`src/rtl/fifo_burst_reader.sv`:
```
// fifo_burst_reader: read-side controller for the cascaded 8-bit FIFO.
// A start pulse drains burst_len words from the FIFO read port (1-cycle read
// latency) into a 2-entry skid buffer that feeds a valid/ready stream.
// Optional feature macro: RDR_TIMEOUT_EN. When it is defined, a run of
// TIMEOUT_CYC consecutive empty cycles in READ aborts the burst and raises the
// sticky timeout output.
module fifo_burst_reader #(
    parameter int DATA_W      = 8,
    parameter int LEN_W       = 5,
    parameter int TIMEOUT_CYC = 64
) (
    input  logic              clk,
    input  logic              rst,
    input  logic              start,
    input  logic [LEN_W-1:0]  burst_len,
    input  logic              empty,
    input  logic [DATA_W-1:0] data_in,
    output logic              r_en,
    output logic [DATA_W-1:0] m_data,
    output logic              m_valid,
    input  logic              m_ready,
    output logic              busy,
    output logic              done,
    output logic [LEN_W-1:0]  words_read
`ifdef RDR_TIMEOUT_EN
    ,
    output logic              timeout
`endif
);

    typedef enum logic [1:0] {IDLE, READ, FLUSH, DONE} state_t;

    state_t              state_reg, state_next;
    logic [LEN_W-1:0]    remaining_reg;
    logic [LEN_W-1:0]    words_read_reg;
    logic                rd_inflight_reg;
    logic [DATA_W-1:0]   skid0_reg, skid1_reg, skid0_next, skid1_next;
    logic [1:0]          skid_cnt_reg, skid_cnt_next;
    logic                start_accept;
    logic                push, pop;
    logic                abort_hit;

    assign start_accept = (state_reg == IDLE) && start;

    // Reads are throttled so the skid buffer can always absorb every word in flight.
    assign r_en = (state_reg == READ) && !empty && (remaining_reg != '0) &&
                  ((skid_cnt_reg + {1'b0, rd_inflight_reg}) < 2'd2);

    assign push    = rd_inflight_reg;
    assign m_valid = (skid_cnt_reg != 2'd0);
    assign pop     = m_valid && m_ready;
    assign m_data  = skid0_reg;

    assign busy       = (state_reg == READ) || (state_reg == FLUSH);
    assign done       = (state_reg == DONE);
    assign words_read = words_read_reg;

`ifdef RDR_TIMEOUT_EN
    localparam int TW = $clog2(TIMEOUT_CYC + 1);
    logic [TW-1:0] tcnt_reg;
    logic          timeout_reg;

    assign abort_hit = (state_reg == READ) && empty && (tcnt_reg == TW'(TIMEOUT_CYC - 1));
    assign timeout   = timeout_reg;

    // Count consecutive empty cycles while reading; any data or state change restarts the count.
    always_ff @(posedge clk or posedge rst) begin
        if (rst) begin
            tcnt_reg    <= '0;
            timeout_reg <= 1'b0;
        end else begin
            if (state_reg != READ || !empty)
                tcnt_reg <= '0;
            else
                tcnt_reg <= tcnt_reg + 1'b1;
            if (start_accept)
                timeout_reg <= 1'b0;
            else if (abort_hit)
                timeout_reg <= 1'b1;
        end
    end
`else
    assign abort_hit = 1'b0;
`endif

    // State register.
    always_ff @(posedge clk or posedge rst) begin
        if (rst)
            state_reg <= IDLE;
        else
            state_reg <= state_next;
    end

    // Next-state logic: READ ends once all reads are issued (or aborted), FLUSH waits for the stream to drain.
    always_comb begin
        state_next = state_reg;
        case (state_reg)
            IDLE:    if (start) state_next = READ;
            READ:    if (remaining_reg == '0 || abort_hit) state_next = FLUSH;
            FLUSH:   if (skid_cnt_reg == 2'd0 && !rd_inflight_reg) state_next = DONE;
            DONE:    state_next = IDLE;
            default: state_next = IDLE;
        endcase
    end

    // Burst bookkeeping: remaining reads, issued-read counter and the in-flight read flag.
    always_ff @(posedge clk or posedge rst) begin
        if (rst) begin
            remaining_reg   <= '0;
            words_read_reg  <= '0;
            rd_inflight_reg <= 1'b0;
        end else begin
            rd_inflight_reg <= r_en;
            if (start_accept) begin
                remaining_reg  <= burst_len;
                words_read_reg <= '0;
            end else if (abort_hit) begin
                remaining_reg  <= '0;
            end else if (r_en) begin
                remaining_reg  <= remaining_reg - 1'b1;
                words_read_reg <= words_read_reg + 1'b1;
            end
        end
    end

    // Skid update: pop shifts the head out, then the returning read lands in the first free slot.
    always_comb begin
        skid0_next    = skid0_reg;
        skid1_next    = skid1_reg;
        skid_cnt_next = skid_cnt_reg + {1'b0, push} - {1'b0, pop};
        if (pop)
            skid0_next = skid1_reg;
        if (push) begin
            if ((pop && skid_cnt_reg == 2'd1) || (!pop && skid_cnt_reg == 2'd0))
                skid0_next = data_in;
            else
                skid1_next = data_in;
        end
    end

    // Skid buffer registers.
    always_ff @(posedge clk or posedge rst) begin
        if (rst) begin
            skid0_reg    <= '0;
            skid1_reg    <= '0;
            skid_cnt_reg <= 2'd0;
        end else begin
            skid0_reg    <= skid0_next;
            skid1_reg    <= skid1_next;
            skid_cnt_reg <= skid_cnt_next;
        end
    end

endmodule

```
`config.mk`:
```
export PLATFORM = ihp-sg13g2
export DESIGN_NAME = fifo_burst_reader
export DESIGN_NICKNAME = d
export VERILOG_FILES = /design/src/rtl/fifo_burst_reader.sv
export SDC_FILE = /design/constraint.sdc
export NUM_CORES = 1
export LEC_CHECK = 0
export BUFFER_PORTS_ARGS = -buffer_cell sg13g2_buf_4
export CORE_MARGIN = 24
export CORE_UTILIZATION = 55
export CTS_BUF_LIST = sg13g2_buf_2 sg13g2_buf_4 sg13g2_buf_8
export CTS_CLUSTER_DIAMETER = 100
export DETAILED_ROUTE_END_ITERATION = 8
export GPL_ROUTABILITY_DRIVEN = 0
export PLACE_DENSITY = 0.81
export SYNTH_ARGS = -nofsm -noshare
export SYNTH_HDL_FRONTEND = slang
export SYNTH_SLANG_ARGS = --single-unit
```
`constraint.sdc`:
```
create_clock -name clk -period 2.11 [get_ports clk]
set_input_delay 0.211 -clock clk [delete_from_list [all_inputs] [get_ports clk]]
set_output_delay 0.211 -clock clk [all_outputs]
set_load 0.02 [all_outputs]
```
==> run summary <==
hold-fix buffers at CTS -> 0
Yosys cell types -> 27
ratio of cells with drive above 1 in the final layout -> 0.2487
clock root buffer -> buf_4
worst-margin pin slew -> 0.3282 ns
area grow syn2layout -> 21.76%
post-synthesis simple-gate area fraction -> 0.1839
#FFs+latches synth -> 31
n_taps -> 0
CTS resizes -> 0
antenna-violating nets left -> 0
Post-Syn Area -> 2901 sq um
final worst path period need -> 1.319 ns
Horiz. Die Dim -> 120.6 um
Post-Route Utilization -> 0.7163
clock transition at the registers of the reported paths -> 0.04 ns
Worst Hold Class -> input pin to flop
Detailed Route WL -> 5.273 mm
top-count cell post-synth -> dfrbpq_1
post-synthesis xor/xnor area fraction -> 0.01501
main flop type after synthesis -> dfrbpq_1
number of global-route vias before repair -> 1328
hold worst-path end -> remaining_reg[1]
Final Hold Fails -> 0
CTS H-tree lvls -> 3
Mapped Nets -> 166
Critical-path top delay cell -> dfrbpq_1
placed inst area -> 3397 sq um
Synth area leaders -> dfrbpq_1 (52%), mux2_1 (18%), o21ai_1 (2.5%)
setup slack, reg-to-reg -> 0.97 ns
Remaining DRCs -> 0
area leader, netlist -> dfrbpq_1
CTS Buf Count -> 9
GRT Total Usage -> 0.05395
clock buffer depth -> 2
die area -> 14550 sq um
register area share after synthesis -> 0.5235
Starting Density -> 0.5883
final worst path period share -> 0.6252
largest family of logic cells by synthesized area -> simple AND/OR/NAND/NOR gates
P per Cell Area -> 718.6 nW/um^2
setup TNS -> 0 ns
Die Height -> 120.6 um
drt via density -> 6.299
RSZ-0062 raised after global routing -> no
Worst IR Drop VDD -> 4.049 mV
first-pass GRT wire length -> 8.409 mm
Fmax -> 0.7581 GHz
max-cap viol count -> 0
r2r worst-path depth -> 5
setup ws final -> 0.7909 ns
dpl hpwl -> 4.244 mm
Worst R2R Start -> skid_cnt_reg[0]
slew margin rel. -> 0.8691
fraction of synthesized area in multiplexers -> 0.1814
Synth Area per Inst -> 19.60 sq um
Leakage -> 0.1141 uW
worst hold path startpoint -> burst_len[1]
max-fanout violation count -> 0
Synth warnings -> 1
Layout Skew -> 0.004433 ns
post-route cell area -> 3533 sq um
post-CTS setup buffer count -> 0
top post-synthesis cells by count -> dfrbpq_1 (31), mux2_1 (29), inv_1 (8), o21ai_1 (8)
Ports -> 35
Via Count -> 1241
DR iter-0 viols -> 96
port bufs -> 34
worst reg2reg path endpoint -> m_data[1]
clk sinks -> 31
final setup fails -> 0
Yosys top cell area share -> 0.5235
CP peak stage delay -> 0.26 ns
cells after synthesis -> 148
drt wl/cell -> 26.77 um
Inserted Diodes -> 0
grt total ovfl -> 0
WS Path Type -> flop to output pin
row count -> 18
hold depth -> 3
Pins Over Slew Limit -> 0
crit path launch type -> flop
CTS tree -> built
outcome -> finished, final reports clean
Pre-antenna DRT Iters -> 4
Layout Nets -> 216
crit-path cells -> nand2_2 -> xor2_1 -> and3_1 -> buf_4
largest net degree at the start of global routing -> 9
dpl ws -> 0.9796 ns
compound-cell area share of the yosys netlist -> 0.05941
critical path data required time -> 1.90 ns
kind of end point of the critical path -> output pin
core area -> 4932 sq um
CP Max Fanout -> 7
CP arrival -> 1.11 ns
initial antenna violation count -> 0
Skew-Pair Late Insertion Delay -> 0.21 ns
per-stage QoR:
stage	std cells	total power, uW	hold slack [ns]
6_report	197	2539	0.1820
5_1_grt	197	2684	0.1713
4_1_cts	197	2556	0.1794
3_5_place_dp	187	2263	0.3101
3_3_place_gp	187	2218	0.3084
2_1_floorplan	148	1964	0.2989
kinds of logic after synthesis:
family,Yosys count
AOI/OAI and AO/OA,17
muxes,29
buffers and inverters,12
and+or+nand+nor,56
xor gates and xnor gates,3
DFF,31
routing by layer:
metal,wire [um],vias up,GRT usage
Metal3,2362,20,0.08628
Metal5,0,-,0
Metal2,2813,578,0.1352
Metal1,-,643,-
Metal4,98,0,0
cells in the final DEF (no fill, tap or decap), types with 5 or more instances in the layout:
cell and count:
nand4_1 6, nor2_1 7, dfrbpq_1 31, inv_1 9, buf_1 9, and2_1 6
nand2b_1 5, nand3_1 7, a21o_1 5, mux2_1 29, nand2_1 7, buf_4 43
o21ai_1 8
report_power, final:
part	total, uW	internal, uW	switching, uW
registers	1330	1180	148
clock network	286	157	129
logic	926	506	419
worst max-delay path: cells and delay by family, from the launching register on:
| kind | cells | cell delay (ns) |
|---|---|---|
| and+or+nand+nor | 2 | 0.30 |
| DFF | 1 | 0.26 |
| buffers and inverters | 1 | 0.12 |
| xor gates and xnor gates | 1 | 0.22 |
worst max path at each step:
stage | startpoint | to | depth (start not counted)
floorplan | push | words_read[0] | 4
global placement | skid_cnt_reg[0] | m_data[2] | 5
detailed placement | skid_cnt_reg[0] | m_data[1] | 5
CTS | push | r_en | 4
global route | push | r_en | 4
finish | push | r_en | 4
area by class of cell:
| class | count | area, sq um |
|---|---|---|
| Multi-Input combinational cell | 105 | 1276 |
| Clock inverter | 1 | 5.443 |
| Inverter | 8 | 43.55 |
| Fill cell | 218 | 1399 |
| Clock buffer | 9 | 130.6 |
| Timing Repair Buffer | 43 | 558.8 |
| Sequential cell | 31 | 1519 |
No activity file was read; power rests on OpenSTA's default activity.
